$ cat config.mk
export PLATFORM = ihp-sg13g2
export DESIGN_NAME = snitch_shared_acc_arbiter
export DESIGN_NICKNAME = d
export VERILOG_FILES = /design/src/rtl/snitch_shared_acc_arbiter.sv
export SDC_FILE = /design/constraint.sdc
export NUM_CORES = 1
export LEC_CHECK = 0
export BUFFER_PORTS_ARGS = -buffer_cell sg13g2_buf_2
export CORE_ASPECT_RATIO = 1.75
export CORE_MARGIN = 20
export CORE_UTILIZATION = 32
export DETAILED_ROUTE_END_ITERATION = 12
export GPL_TIMING_DRIVEN = 1
export PLACE_DENSITY = 0.91
export SKIP_LAST_GASP = 1
export SLEW_MARGIN = 20
export SYNTH_ARGS = -nofsm -noshare
export SYNTH_HDL_FRONTEND = slang
export SYNTH_SLANG_ARGS = --single-unit
export TNS_END_PERCENT = 30
$ cat constraint.sdc
create_clock -name clk_i -period 1.25 [get_ports clk_i]
set_input_delay 0.0625 -clock clk_i [delete_from_list [all_inputs] [get_ports clk_i]]
set_output_delay 0.0625 -clock clk_i [all_outputs]
set_load 0.02 [all_outputs]
$ cat src/rtl/snitch_shared_acc_arbiter.sv
// Shared accelerator arbiter: round-robin issue of per-core offload requests
// to one downstream unit, with an in-order routing FIFO that steers each
// response back to the core that issued it.
module snitch_shared_acc_arbiter #(
   parameter int unsigned NrCores        = 4,
   parameter int unsigned ReqWidth       = 96,
   parameter int unsigned RspWidth       = 37,
   parameter int unsigned MaxOutstanding = 4
) (
   input  logic                               clk_i,
   input  logic                               rst_ni,
   input  logic [NrCores-1:0]                 req_valid_i,
   output logic [NrCores-1:0]                 req_ready_o,
   input  logic [NrCores-1:0][ReqWidth-1:0]   req_data_i,
   output logic                               acc_q_valid_o,
   input  logic                               acc_q_ready_i,
   output logic [ReqWidth-1:0]                acc_q_data_o,
   input  logic                               acc_p_valid_i,
   output logic                               acc_p_ready_o,
   input  logic [RspWidth-1:0]                acc_p_data_i,
   output logic [NrCores-1:0]                 rsp_valid_o,
   input  logic [NrCores-1:0]                 rsp_ready_i,
   output logic [RspWidth-1:0]                rsp_data_o,
   output logic                               busy_o
);

   localparam int unsigned IdxW = (NrCores > 1) ? $clog2(NrCores) : 1;
   localparam int unsigned PtrW = (MaxOutstanding > 1) ? $clog2(MaxOutstanding) : 1;
   localparam int unsigned CntW = $clog2(MaxOutstanding + 1);

   typedef logic [IdxW-1:0] idx_t;
   typedef logic [PtrW-1:0] ptr_t;

   idx_t            rr_ptr_q, lock_idx_q, winner, dst;
   logic            lock_q, any_valid, issue_ok, q_hs, p_hs, fifo_empty;
   idx_t            fifo_q [MaxOutstanding];
   ptr_t            rd_ptr_q, wr_ptr_q;
   logic [CntW-1:0] outstanding_q;

   function automatic ptr_t ptr_inc(input ptr_t p);
      return (p == ptr_t'(MaxOutstanding - 1)) ? '0 : p + ptr_t'(1);
   endfunction

   // Pick the winner: a held grant wins outright, otherwise the first valid
   // core at or after rr_ptr. Scanning downwards lets the nearest one win.
   always_comb begin
      int unsigned c;
      c         = 0;
      winner    = lock_idx_q;
      any_valid = 1'b0;
      if (lock_q) begin
         any_valid = req_valid_i[lock_idx_q];
      end else begin
         for (int k = NrCores - 1; k >= 0; k--) begin
            c = (int'(rr_ptr_q) + k) % NrCores;
            if (req_valid_i[c]) begin
               winner    = idx_t'(c);
               any_valid = 1'b1;
            end
         end
      end
   end

   assign issue_ok      = outstanding_q < CntW'(MaxOutstanding);
   assign acc_q_valid_o = any_valid && issue_ok;
   assign acc_q_data_o  = req_data_i[winner];
   assign q_hs          = acc_q_valid_o && acc_q_ready_i;

   assign fifo_empty    = (outstanding_q == '0);
   assign dst           = fifo_q[rd_ptr_q];
   assign acc_p_ready_o = !fifo_empty && rsp_ready_i[dst];
   assign p_hs          = acc_p_valid_i && acc_p_ready_o;
   assign rsp_data_o    = acc_p_data_i;
   assign busy_o        = !fifo_empty;

   // Only the winner sees ready; responses are steered to the FIFO head.
   always_comb begin
      req_ready_o         = '0;
      req_ready_o[winner] = acc_q_ready_i && acc_q_valid_o;
      rsp_valid_o         = '0;
      if (!fifo_empty) rsp_valid_o[dst] = acc_p_valid_i;
   end

   // Round-robin pointer and grant lock: a stalled offer keeps its winner.
   always_ff @(posedge clk_i or negedge rst_ni) begin
      if (!rst_ni) begin
         rr_ptr_q   <= '0;
         lock_q     <= 1'b0;
         lock_idx_q <= '0;
      end else if (q_hs) begin
         rr_ptr_q   <= idx_t'((int'(winner) + 1) % NrCores);
         lock_q     <= 1'b0;
      end else if (acc_q_valid_o) begin
         lock_q     <= 1'b1;
         lock_idx_q <= winner;
      end
   end

   // Routing FIFO of issuing core ids; its occupancy is the outstanding count.
   always_ff @(posedge clk_i or negedge rst_ni) begin
      if (!rst_ni) begin
         rd_ptr_q      <= '0;
         wr_ptr_q      <= '0;
         outstanding_q <= '0;
         for (int i = 0; i < int'(MaxOutstanding); i++) fifo_q[i] <= '0;
      end else begin
         if (q_hs) begin
            fifo_q[wr_ptr_q] <= winner;
            wr_ptr_q         <= ptr_inc(wr_ptr_q);
         end
         if (p_hs) rd_ptr_q <= ptr_inc(rd_ptr_q);
         case ({q_hs, p_hs})
            2'b10:   outstanding_q <= outstanding_q + CntW'(1);
            2'b01:   outstanding_q <= outstanding_q - CntW'(1);
            default: outstanding_q <= outstanding_q;
         endcase
      end
   end

   // A response with nothing in flight means the downstream unit misbehaved.
   a_no_orphan_rsp: assert property (@(posedge clk_i) disable iff (!rst_ni)
      !(acc_p_valid_i && fifo_empty));

endmodule

==> results of run 1 <==
-- routing by layer --
layer | up-vias | track usage
Metal5 | - | 0
Metal4 | 6 | 0.01860
Metal2 | 2632 | 0.3430
Metal1 | 2458 | -
Metal3 | 338 | 0.2264
-- flip-flops by register name (all words and copies together) (netlist names) --
signal and flops:
rr_ptr_q 2, rd_ptr_q 2, fifo_q 8, lock_idx_q 2
outstanding_q 3, wr_ptr_q 2, lock_q 1
-- worst paths after layout --
path	startpoint	to	slack (ns)	depth (start not counted)
min	rst_ni	fifo_q[2]	0.13	1
max in group asynchronous	rst_ni	rr_ptr_q[0]	0.87	2
max reg2reg	rr_ptr_q[1]	rr_ptr_q[1]	-0.29	12
min in group clk_i	acc_p_data_i[29]	rsp_data_o[29]	0.13	0
max	rr_ptr_q[1]	acc_q_data_o[55]	-0.47	10
min reg2reg	fifo_q[0]	fifo_q[0]	0.29	2
-- kinds of logic (layout without fill, tap and decap cells) --
family                 after synthesis  in the layout  share of synthesized area
buffers and inverters               81            647                     0.1627
flip-flops                          20             20                     0.1395
AO/OA/AOI/OAI                       24             24                    0.03384
XOR/XNOR                             9              9                    0.01860
AND/OR/NAND/NOR                     63             63                    0.07957
multiplexers                       109            109                     0.5657
-- critical path, stage by stage, from the launching register on --
cell and delay (ns):
sg13g2_dfrbpq_2 0.21, sg13g2_nor2b_2 0.14, sg13g2_a22oi_1 0.11, sg13g2_nor2b_1 0.10, sg13g2_a221oi_1 0.19, sg13g2_buf_2 0.17
sg13g2_buf_16 0.11, sg13g2_buf_8 0.07, sg13g2_buf_16 0.06, sg13g2_mux4_1 0.26, sg13g2_buf_8 0.11
-- layout make-up --
class | count | area share
sequential | 20 | 0.07601
multi-input combinational | 205 | 0.3803
clock buffer | 8 | 0.01080
timing repair buffer | 629 | 0.5287
inverter | 10 | 0.004207
-- cell usage after synthesis --
library cell / number / area [um2]
sg13g2_mux4_1: 100 / 3810
sg13g2_and2_1: 8 / 72.58
sg13g2_mux2_1: 9 / 163.3
sg13g2_xnor2_1: 6 / 87.09
sg13g2_xor2_1: 3 / 43.55
sg13g2_nor4_1: 1 / 10.89
sg13g2_nor2_1: 14 / 101.6
sg13g2_nor2b_1: 6 / 54.43
sg13g2_buf_16: 9 / 408.2
sg13g2_buf_2: 5 / 45.36
sg13g2_nor4_2: 1 / 21.77
sg13g2_nand2b_1: 5 / 45.36
sg13g2_a21oi_1: 8 / 72.58
sg13g2_nor2b_2: 1 / 12.70
sg13g2_nand4_1: 2 / 21.77
sg13g2_nand3b_1: 1 / 12.70
sg13g2_nand2_1: 11 / 79.83
sg13g2_a22oi_1: 1 / 10.85
sg13g2_buf_8: 10 / 235.9
sg13g2_inv_1: 10 / 54.43
sg13g2_buf_4: 8 / 116.1
sg13g2_o21ai_1: 11 / 99.79
sg13g2_a221oi_1: 2 / 29.03
sg13g2_dfrbpq_1: 20 / 979.8
sg13g2_and3_1: 1 / 12.70
sg13g2_buf_1: 39 / 283.0
sg13g2_nor3_1: 5 / 45.36
sg13g2_a21o_1: 2 / 25.40
sg13g2_nand3_1: 5 / 45.36
sg13g2_nand2_2: 2 / 21.77
-- through the flow --
stage	hold slack [ns]	instances
final	0.1250	872
after global routing	0.1251	872
after CTS	0.1251	859
after detailed placement	0.1251	838
after global placement	0.1251	838
after floorplan	0.1595	306
-- repair_timing --
action / 4_1_cts / 5_1_grt
pin swaps: 4 / 4
setup endpoints to repair: 116 / 118
resized for setup: 42 / 35
setup buffers: 13 / 13
gates cloned: 0 / 0
==> out/qor_table.md, run 1 <==
| Stage | Item | Value |
|---|---|---|
| finish | Commonest non-fill, non-tap cell in the layout | sg13g2_buf_2 |
| timing | Tmin final | 1.718 ns |
| clocking | Number of clock sinks | 20 |
| logic synthesis | Net count of the mapped netlist | 739 |
| timing | Peak clock frequency supported by timing | 582.1 MHz |
| logic synthesis | Post-Synthesis Mean Instance Area | 22.95 um2 |
| finish | Proportion of layout cells with a drive suffix above 1 | 0.6617 |
| timing | Slew at the pin with the worst max-slew slack | 0.4018 ns |
| logic synthesis | Cells after Synth | 306 |
| finish | Commonest non-fill, non-tap cells in the layout | 494 x sg13g2_buf_2, 100 x sg13g2_mux4_1, 72 x sg13g2_buf_1 |
| drt | Routed wire length on Metal4 | 3052 um |
| clocking | Register clock-pin slew on the reported worst setup and hold paths | 0.03 ns |
| clocking | Cts-stage hold buffer count | 0 |
| global routing | Grt ovf | 0 |
| drt | Routed wire length | 41060 um |
| finish | Area of all sequential standard cells | 983.4 um2 |
| critical path | Peak fanout along the critical path | 8 |
| placement | Placement-stage worst setup slack | -0.3298 ns |
| die | Row cnt | 51 |
| timing | Max-fanout violation count | 0 |
| die | Die Outline Area | 35870 um2 |
| drt | Total routed wire length on the Metal2 layer | 19860 um |
| global routing | Global-route wire length before repair | 53010 um |
| global routing | Initial antenna violation count | 0 |
| finish | Final Instance Area | 12940 um2 |
| timing | Max-slew violation count | 0 |
| drt | DRC violation count after routing | 0 |
| worst hold path | Class of the worst hold path | in2async |
| die | Die boundary width | 152.0 um |
| clocking | Root Buffer Master | sg13g2_buf_8 |
| global routing | Pin count of the biggest net entering global routing | 9 |
| global routing | Total global routing track utilization | 0.1427 |
| drt | DR iter-0 viols | 437 |
| finish | Multi-input gate area | 4921 um2 |
| timing | Clk_skew | 0.002707 ns |
| critical path | Type of origin of the critical path | flip-flop |
| drt | Length of the first detailed-routing pass in iterations | 5 |
| timing | Setup repair after global routing missed its margin | yes |
| finish | Layout area overhead | 84.22% |
| finish | Final core occ | 0.6027 |
| critical path | Nature of the critical path endpoint | output pin |
| drt | Post-route antenna net violation count | 0 |
| die | Std-Cell Core Area | 21470 um2 |
| placement | Total half-perimeter wirelength after legalization and detailed placement | 35830 um |
| finish | Filler cells | 1055 |
| clocking | CTS tree | done |
| die | Number of tap cells added at floorplan | 0 |
| logic synthesis | Number of register bits inferred by synthesis | 20 |
| placement | Count of buffers inserted at the top-level ports | 502 |
| placement | Total placed instance area | 11690 um2 |
| finish | Number of diodes added for antenna fixing | 0 |
| status | Violated checks | negative setup slack |
| job | Number of max-cap violations | 0 |
| logic synthesis | Netlist area before placement | 7024 um2 |
| timing | Max-slew headroom | 0.8397 |
| drt | Via density | 6.232 |
| die | I/O pin count | 577 |
| placement | Last weighted congestion value of the routability-driven placer | 0.7643 |
| timing | Number of endpoints with negative hold slack in the final report | 0 |
| global routing | Vias in the first global route | 5493 |
| timing | Post-route fraction of the period consumed by the critical path | 1.374 |
| drt | Average routed wire per standard cell | 47.09 um |
| timing | Min setup slack post-route | -0.4678 ns |
| drt | DR vias | 5434 |
| clocking | H-tree depth | 2 |
| clocking | Inserted Clock Buffers | 5 |
| finish | Total number of nets in the final design | 1304 |
| drt | Detail Route Metal3 WL | 18080 um |
| clocking | Max Buffers Root-to-Sink | 2 |
| critical path | Critical Path AT | 1.66 ns |
| timing | Sum of negative setup slack | -42.82 ns |
| die | Starting density of the core | 0.3272 |
| clocking | Worst skew pair latency | 0.14 ns |
| timing | Total setup violations reported at the end of the flow | 116 |
| logic synthesis | Count of synthesis-stage warnings from yosys | 1 |
| status | Run status | finished, violations left |
| critical path | Critical Path RT | 1.19 ns |
| critical path | Critical path class | reg2out |
| drt | Top Metal Used | Metal5 |
| logic synthesis | Sequential fraction of the synthesis area | 0.1395 |
| logic synthesis | Unique cell type count in the Yosys netlist | 30 |
| die | Die H | 236.0 um |
Power of run 1 is not shown: default switching activity piles up to over one toggle a cycle in this logic, so the estimate is an artifact.
==> run 2: changes to the inputs <==
--- a/config.mk
+++ b/config.mk
@@ -6,12 +6,11 @@
 export NUM_CORES = 1
 export LEC_CHECK = 0
 export BUFFER_PORTS_ARGS = -buffer_cell sg13g2_buf_2
-export CORE_ASPECT_RATIO = 1.75
-export CORE_MARGIN = 20
-export CORE_UTILIZATION = 32
+export CORE_AREA = 20 20 179 182
 export DETAILED_ROUTE_END_ITERATION = 12
+export DIE_AREA = 0 0 199 202
 export GPL_TIMING_DRIVEN = 1
-export PLACE_DENSITY = 0.91
+export PLACE_DENSITY = 0.82
 export SKIP_LAST_GASP = 1
 export SLEW_MARGIN = 20
 export SYNTH_ARGS = -nofsm -noshare
==> out/qor_table.md, run 2 (synthesis results as in run 1) <==
| Stage | Item | Value | Delta |
|---|---|---|---|
| finish | Area of all sequential standard cells | 983.4 um2 | unchanged |
| finish | Filler cells | 1384 | +31% |
| finish | Largest regs | fifo_q x8, outstanding_q x3 |  |
| job | Number of max-cap violations | 0 | unchanged |
| finish | Largest register by flop count | fifo_q |  |
| finish | Max FFs per register | 8 | unchanged |
| global routing | Total global routing track utilization | 0.1150 | -0.02766 |
| drt | DR iter-0 viols | 313 | -28% |
| finish | Multi-input gate area | 4913 um2 | -0.15% |
| drt | Average routed wire per standard cell | 43.28 um | -8.1% |
| finish | Commonest non-fill, non-tap cell in the layout | sg13g2_buf_2 |  |
| critical path | Critical path class | reg2out |  |
| timing | Clk_skew | 0.003844 ns | +0.001137 ns |
| timing | Slew at the pin with the worst max-slew slack | 0.2033 ns | -0.1985 ns |
| critical path | Peak fanout along the critical path | 7 | -1 |
| placement | Total half-perimeter wirelength after legalization and detailed placement | 33790 um | -5.7% |
| status | Run status | finished, violations left |  |
| finish | Number of diodes added for antenna fixing | 0 | unchanged |
| drt | DRC violation count after routing | 0 | unchanged |
| timing | Number of endpoints with negative hold slack in the final report | 0 | unchanged |
| die | Starting density of the core | 0.2793 | -0.04787 |
| global routing | Pin count of the biggest net entering global routing | 9 | unchanged |
| status | Violated checks | negative setup slack |  |
| finish | Layout area overhead | 75.10% |  |
| finish | Proportion of layout cells with a drive suffix above 1 | 0.6726 | +0.01088 |
| drt | Via density | 5.793 | -7.0% |
| timing | Min setup slack post-route | -0.3836 ns | +0.08425 ns |
| global routing | Global-route wire length before repair | 49740 um | -6.2% |
| global routing | Grt ovf | 0 | unchanged |
| drt | Routed wire length | 36620 um | -11% |
| critical path | Type of origin of the critical path | flip-flop |  |
| clocking | H-tree depth | 2 | unchanged |
| worst hold path | Class of the worst hold path | in2out |  |
| clocking | Root Buffer Master | sg13g2_buf_8 |  |
| drt | Post-route antenna net violation count | 0 | unchanged |
| global routing | Initial antenna violation count | 0 | unchanged |
| clocking | Inserted Clock Buffers | 5 | unchanged |
| timing | Post-route fraction of the period consumed by the critical path | 1.307 | -0.06740 |
| critical path | Critical Path AT | 1.57 ns | -0.09 ns |
| placement | Last weighted congestion value of the routability-driven placer | 0.7329 | -4.1% |
| timing | Peak clock frequency supported by timing | 612.2 MHz | +5.2% |
| timing | Setup repair after global routing missed its margin | yes |  |
| global routing | Vias in the first global route | 5398 | -1.7% |
| timing | Max-slew headroom | 0.9189 | +0.07917 |
| finish | Total number of nets in the final design | 1278 | -2.0% |
| timing | Tmin final | 1.634 ns | -0.08425 ns |
| die | I/O pin count | 577 | unchanged |
| finish | Commonest non-fill, non-tap cells in the layout | 504 x sg13g2_buf_2, 100 x sg13g2_mux4_1, 50 x sg13g2_buf_1 |  |
| drt | Length of the first detailed-routing pass in iterations | 7 | +2 |
| die | Std-Cell Core Area | 25150 um2 | +17% |
| timing | Total setup violations reported at the end of the flow | 111 | -4.3% |
| die | Number of tap cells added at floorplan | 0 | unchanged |
| timing | Max-slew violation count | 0 | unchanged |
| die | Die boundary width | 199 um | +31% |
| critical path | Critical Path RT | 1.19 ns | about the same |
| clocking | Max Buffers Root-to-Sink | 2 | unchanged |
| clocking | Register clock-pin slew on the reported worst setup and hold paths | 0.02 ns | about the same |
| placement | Total placed instance area | 11710 um2 | +0.14% |
| timing | Max-fanout violation count | 0 | unchanged |
| drt | DR vias | 4901 | -9.8% |
| clocking | Worst skew pair latency | 0.14 ns | about the same |
| critical path | Nature of the critical path endpoint | output pin |  |
| placement | Count of buffers inserted at the top-level ports | 502 | unchanged |
| die | Die H | 202 um | -14% |
| clocking | CTS tree | done |  |
| clocking | Number of clock sinks | 20 | unchanged |
| clocking | Cts-stage hold buffer count | 0 | unchanged |
| die | Row cnt | 42 | -18% |
| finish | Final Instance Area | 12300 um2 | -5.0% |
| die | Die Outline Area | 40200 um2 | +12% |
==> run 2: layout make-up <==
class | instances | area share
repair buffers | 603 | 0.5047
multi-input cells | 205 | 0.3995
flip-flops and latches | 20 | 0.07996
clock buffers | 8 | 0.01136
inverters | 10 | 0.004426
==> run 2: routing by layer <==
layer   track usage  wire length, um
Metal5    0.0005242              155
Metal3       0.1875            16360
Metal4     0.008048             1389
Metal2       0.2732            18710
==> run 2: final timing paths <==
check / startpoint / to / slack (ns) / cells past startpoint
max: rr_ptr_q[0] / acc_q_data_o[24] / -0.38 / 11
min: acc_p_data_i[0] / rsp_data_o[0] / 0.13 / 0
max reg2reg: rr_ptr_q[0] / rr_ptr_q[1] / -0.17 / 10
min reg2reg: fifo_q[0] / fifo_q[0] / 0.29 / 2
max in group asynchronous: rst_ni / rr_ptr_q[0] / 0.86 / 2
min in group asynchronous: rst_ni / fifo_q[6] / 0.14 / 1
==> run 2: worst max-delay path, stage by stage (launching register included) <==
cell and delay (ns):
sg13g2_dfrbpq_2 0.21, sg13g2_buf_2 0.10, sg13g2_mux2_1 0.16, sg13g2_a21o_1 0.13, sg13g2_nor3_2 0.10, sg13g2_a221oi_1 0.08
sg13g2_buf_2 0.12, sg13g2_buf_8 0.09, sg13g2_buf_8 0.09, sg13g2_buf_8 0.09, sg13g2_mux4_1 0.16, sg13g2_buf_8 0.10
==> run 2: repair_timing <==
item,in CTS,in global routing
endpoints found under the setup margin,111,115
setup buffers,3,4
resized for setup,22,24
pin swaps,2,6
==> run 2: through the flow <==
stage	setup slack, ns	instances	setup TNS (ns)	hold slack, ns	utilization
2_1_floorplan	-0.07680	306	-5.939	0.1595	-
3_3_place_gp	-0.3358	831	-28.90	0.1251	0.4655
3_5_place_dp	-0.3861	831	-32.82	0.1251	0.4655
4_1_cts	-0.3943	842	-36.36	0.1251	0.4798
5_1_grt	-0.4918	846	-46.08	0.1251	0.4890
6_report	-0.3836	846	-35.31	0.1250	0.4890
Power of run 2 is left out for the same reason.
==> run 3: changes to the inputs <==
--- a/config.mk
+++ b/config.mk
@@ -6,11 +6,11 @@
 export NUM_CORES = 1
 export LEC_CHECK = 0
 export BUFFER_PORTS_ARGS = -buffer_cell sg13g2_buf_2
-export CORE_AREA = 20 20 179 182
+export CORE_AREA = 20 20 177 180
 export DETAILED_ROUTE_END_ITERATION = 12
-export DIE_AREA = 0 0 199 202
+export DIE_AREA = 0 0 197 200
 export GPL_TIMING_DRIVEN = 1
-export PLACE_DENSITY = 0.82
+export PLACE_DENSITY = 0.81
 export SKIP_LAST_GASP = 1
 export SLEW_MARGIN = 20
 export SYNTH_ARGS = -nofsm -noshare
==> constraint.sdc (replaced) <==
create_clock -name clk_i -period 1.92 [get_ports clk_i]
set_input_delay 0.096 -clock clk_i [delete_from_list [all_inputs] [get_ports clk_i]]
set_output_delay 0.096 -clock clk_i [all_outputs]
set_load 0.02 [all_outputs]
==> out/qor_table.md, run 3 (synthesis results as in run 1) <==
| Stage | Item | Value | Delta |
|---|---|---|---|
| global routing | Grt ovf | 0 | unchanged |
| die | I/O pin count | 577 | unchanged |
| timing | Max-slew headroom | 0.8520 | -0.06687 |
| global routing | Global-route wire length before repair | 50410 um | +1.3% |
| global routing | Total global routing track utilization | 0.1214 | +0.006391 |
| critical path | Delay contributed by the slowest stage of the critical path | 0.26 ns | +0.05 ns |
| finish | Commonest non-fill, non-tap cells in the layout | 517 x sg13g2_buf_2, 100 x sg13g2_mux4_1, 25 x sg13g2_buf_1 |  |
| global routing | Initial antenna violation count | 0 | unchanged |
| worst hold path | Class of the worst hold path | in2async |  |
| job | Number of max-cap violations | 0 | unchanged |
| critical path | Number of buffer and inverter instances along the worst setup path | 4 | -2 |
| critical path | Critical path cell sequence | and2_1, a22oi_1, nand3b_1, a221oi_1, buf_4, buf_4, buf_2, mux4_1, buf_2 |  |
| timing | Setup repair after global routing missed its margin | yes |  |
| die | Starting density of the core | 0.2896 | +0.01032 |
| drt | DR iter-0 viols | 314 | +0.32% |
| finish | Max FFs per register | 8 | unchanged |
| clocking | Cts-stage hold buffer count | 0 | unchanged |
| die | Number of tap cells added at floorplan | 0 | unchanged |
| timing | Slew at the pin with the worst max-slew slack | 0.3710 ns | +0.1677 ns |
| finish | Commonest non-fill, non-tap cell in the layout | sg13g2_buf_2 |  |
| drt | DRC violation count after routing | 0 | unchanged |
| drt | Routed wire length | 37660 um | +2.9% |
| placement | Last weighted congestion value of the routability-driven placer | 0.7186 | -2.0% |
| timing | Tmin final | 1.824 ns |  |
| timing | Clk_skew | 0.002377 ns | -0.001467 ns |
| clocking | Root Buffer Master | sg13g2_buf_8 |  |
| timing | Post-route fraction of the period consumed by the critical path | 0.9500 |  |
| clocking | H-tree depth | 2 | unchanged |
| clocking | Number of clock sinks | 20 | unchanged |
| clocking | Worst skew pair latency | 0.14 ns | about the same |
| finish | Filler cells | 1424 | +2.9% |
| drt | Length of the first detailed-routing pass in iterations | 4 | -3 |
| clocking | Register clock-pin slew on the reported worst setup and hold paths | 0.03 ns | about the same |
| drt | Via density | 6.015 | +3.8% |
| timing | Peak clock frequency supported by timing | 548.3 MHz |  |
| status | Run status | finished, final reports clean |  |
| clocking | Max Buffers Root-to-Sink | 2 | unchanged |
| finish | Total number of nets in the final design | 1231 | -3.7% |
| finish | Largest regs | fifo_q x8, outstanding_q x3 |  |
| placement | Placement-stage worst setup slack | 0.05439 ns | +0.4405 ns |
| critical path | Cell count along the critical path | 9 | -2 |
| drt | DR vias | 4788 | -2.3% |
| die | Die Outline Area | 39400 um2 | -2.0% |
| placement | Total half-perimeter wirelength after legalization and detailed placement | 34880 um | +3.2% |
| critical path | Crit path max-delay family | buffers and inverters |  |
| timing | Max-fanout violation count | 0 | unchanged |
| clocking | CTS tree | done |  |
| drt | Average routed wire per standard cell | 47.32 um | +9.3% |
| placement | Count of buffers inserted at the top-level ports | 502 | unchanged |
| critical path | Peak fanout along the critical path | 8 | +1 |
| finish | Layout area overhead | 58.98% |  |
| critical path | Nature of the critical path endpoint | output pin |  |
| die | Row cnt | 41 | -2.4% |
| clocking | Inserted Clock Buffers | 5 | unchanged |
| critical path | Critical path class | reg2out |  |
| finish | Number of diodes added for antenna fixing | 0 | unchanged |
| timing | Number of endpoints with negative hold slack in the final report | 0 | unchanged |
| die | Die boundary width | 197 um | -1.0% |
| finish | Proportion of layout cells with a drive suffix above 1 | 0.6796 | +0.007071 |
| die | Std-Cell Core Area | 24250 um2 | -3.6% |
| finish | Final core occ | 0.4604 | -0.02861 |
| finish | Largest register by flop count | fifo_q |  |
| critical path | Standard cell with the maximum stage delay on the critical path | sg13g2_mux4_1 |  |
| timing | Total setup violations reported at the end of the flow | 0 | -100% |
| critical path | Critical Path RT | 1.82 ns | +0.63 ns |
| drt | Post-route antenna net violation count | 0 | unchanged |
| critical path | Critical Path AT | 1.73 ns | +0.16 ns |
| timing | Max-slew violation count | 0 | unchanged |
| die | Die H | 200 um | -0.99% |
| critical path | R2R depth | 10 | unchanged |
| global routing | Pin count of the biggest net entering global routing | 9 | unchanged |
| global routing | Vias in the first global route | 5315 | -1.5% |
| critical path | Type of origin of the critical path | flip-flop |  |
| timing | Min setup slack post-route | 0.09605 ns | +0.4796 ns |
-- run 3: per-layer routing --
layer / GRT usage / wire length, um / vias to the layer above
Metal1: - / - / 2305
Metal2: 0.2888 / 19250 / 2292
Metal3: 0.1950 / 16660 / 175
Metal4: 0.007556 / 1270 / 16
Metal5: 0.005563 / 475 / -
-- run 3: what timing repair did --
item / 4_1_cts / 5_1_grt
endpoints found under the setup margin: 74 / 79
pin swaps: 1 / 2
setup buffers: 1 / 2
resized for setup: 3 / 14
-- run 3: final cells by class --
cell class | count | area [um2] | share of cell area
Inverter | 10 | 54.43 | 0.004875
Multi-Input combinational cell | 205 | 4901 | 0.4389
Sequential cell | 20 | 981.6 | 0.08791
Clock buffer | 5 | 117.9 | 0.01056
Timing Repair Buffer | 556 | 5111 | 0.4578
-- run 3: worst paths after layout --
path	slack, ns	from	endpoint
max in group asynchronous	1.19	rst_ni	fifo_q[1]
setup / recovery	0.1	rr_ptr_q[1]	acc_q_data_o[39]
hold reg to reg	0.30	fifo_q[0]	fifo_q[0]
setup reg to reg	0.37	rr_ptr_q[0]	rr_ptr_q[1]
min in group clk_i	0.19	acc_p_data_i[15]	rsp_data_o[15]
hold / removal	0.17	rst_ni	fifo_q[5]
-- run 3: metrics by stage --
stage	instances	setup TNS (ns)	instance area, um2	hold slack (ns)
after floorplan	306	0	7024	0.1930
after global placement	788	0	10960	0.1921
after detailed placement	788	0	10960	0.1921
after CTS	794	0	11100	0.1727
after global routing	796	-0.01805	11170	0.1726
final	796	0	11170	0.1750
Power of run 3 is left out for the same reason.
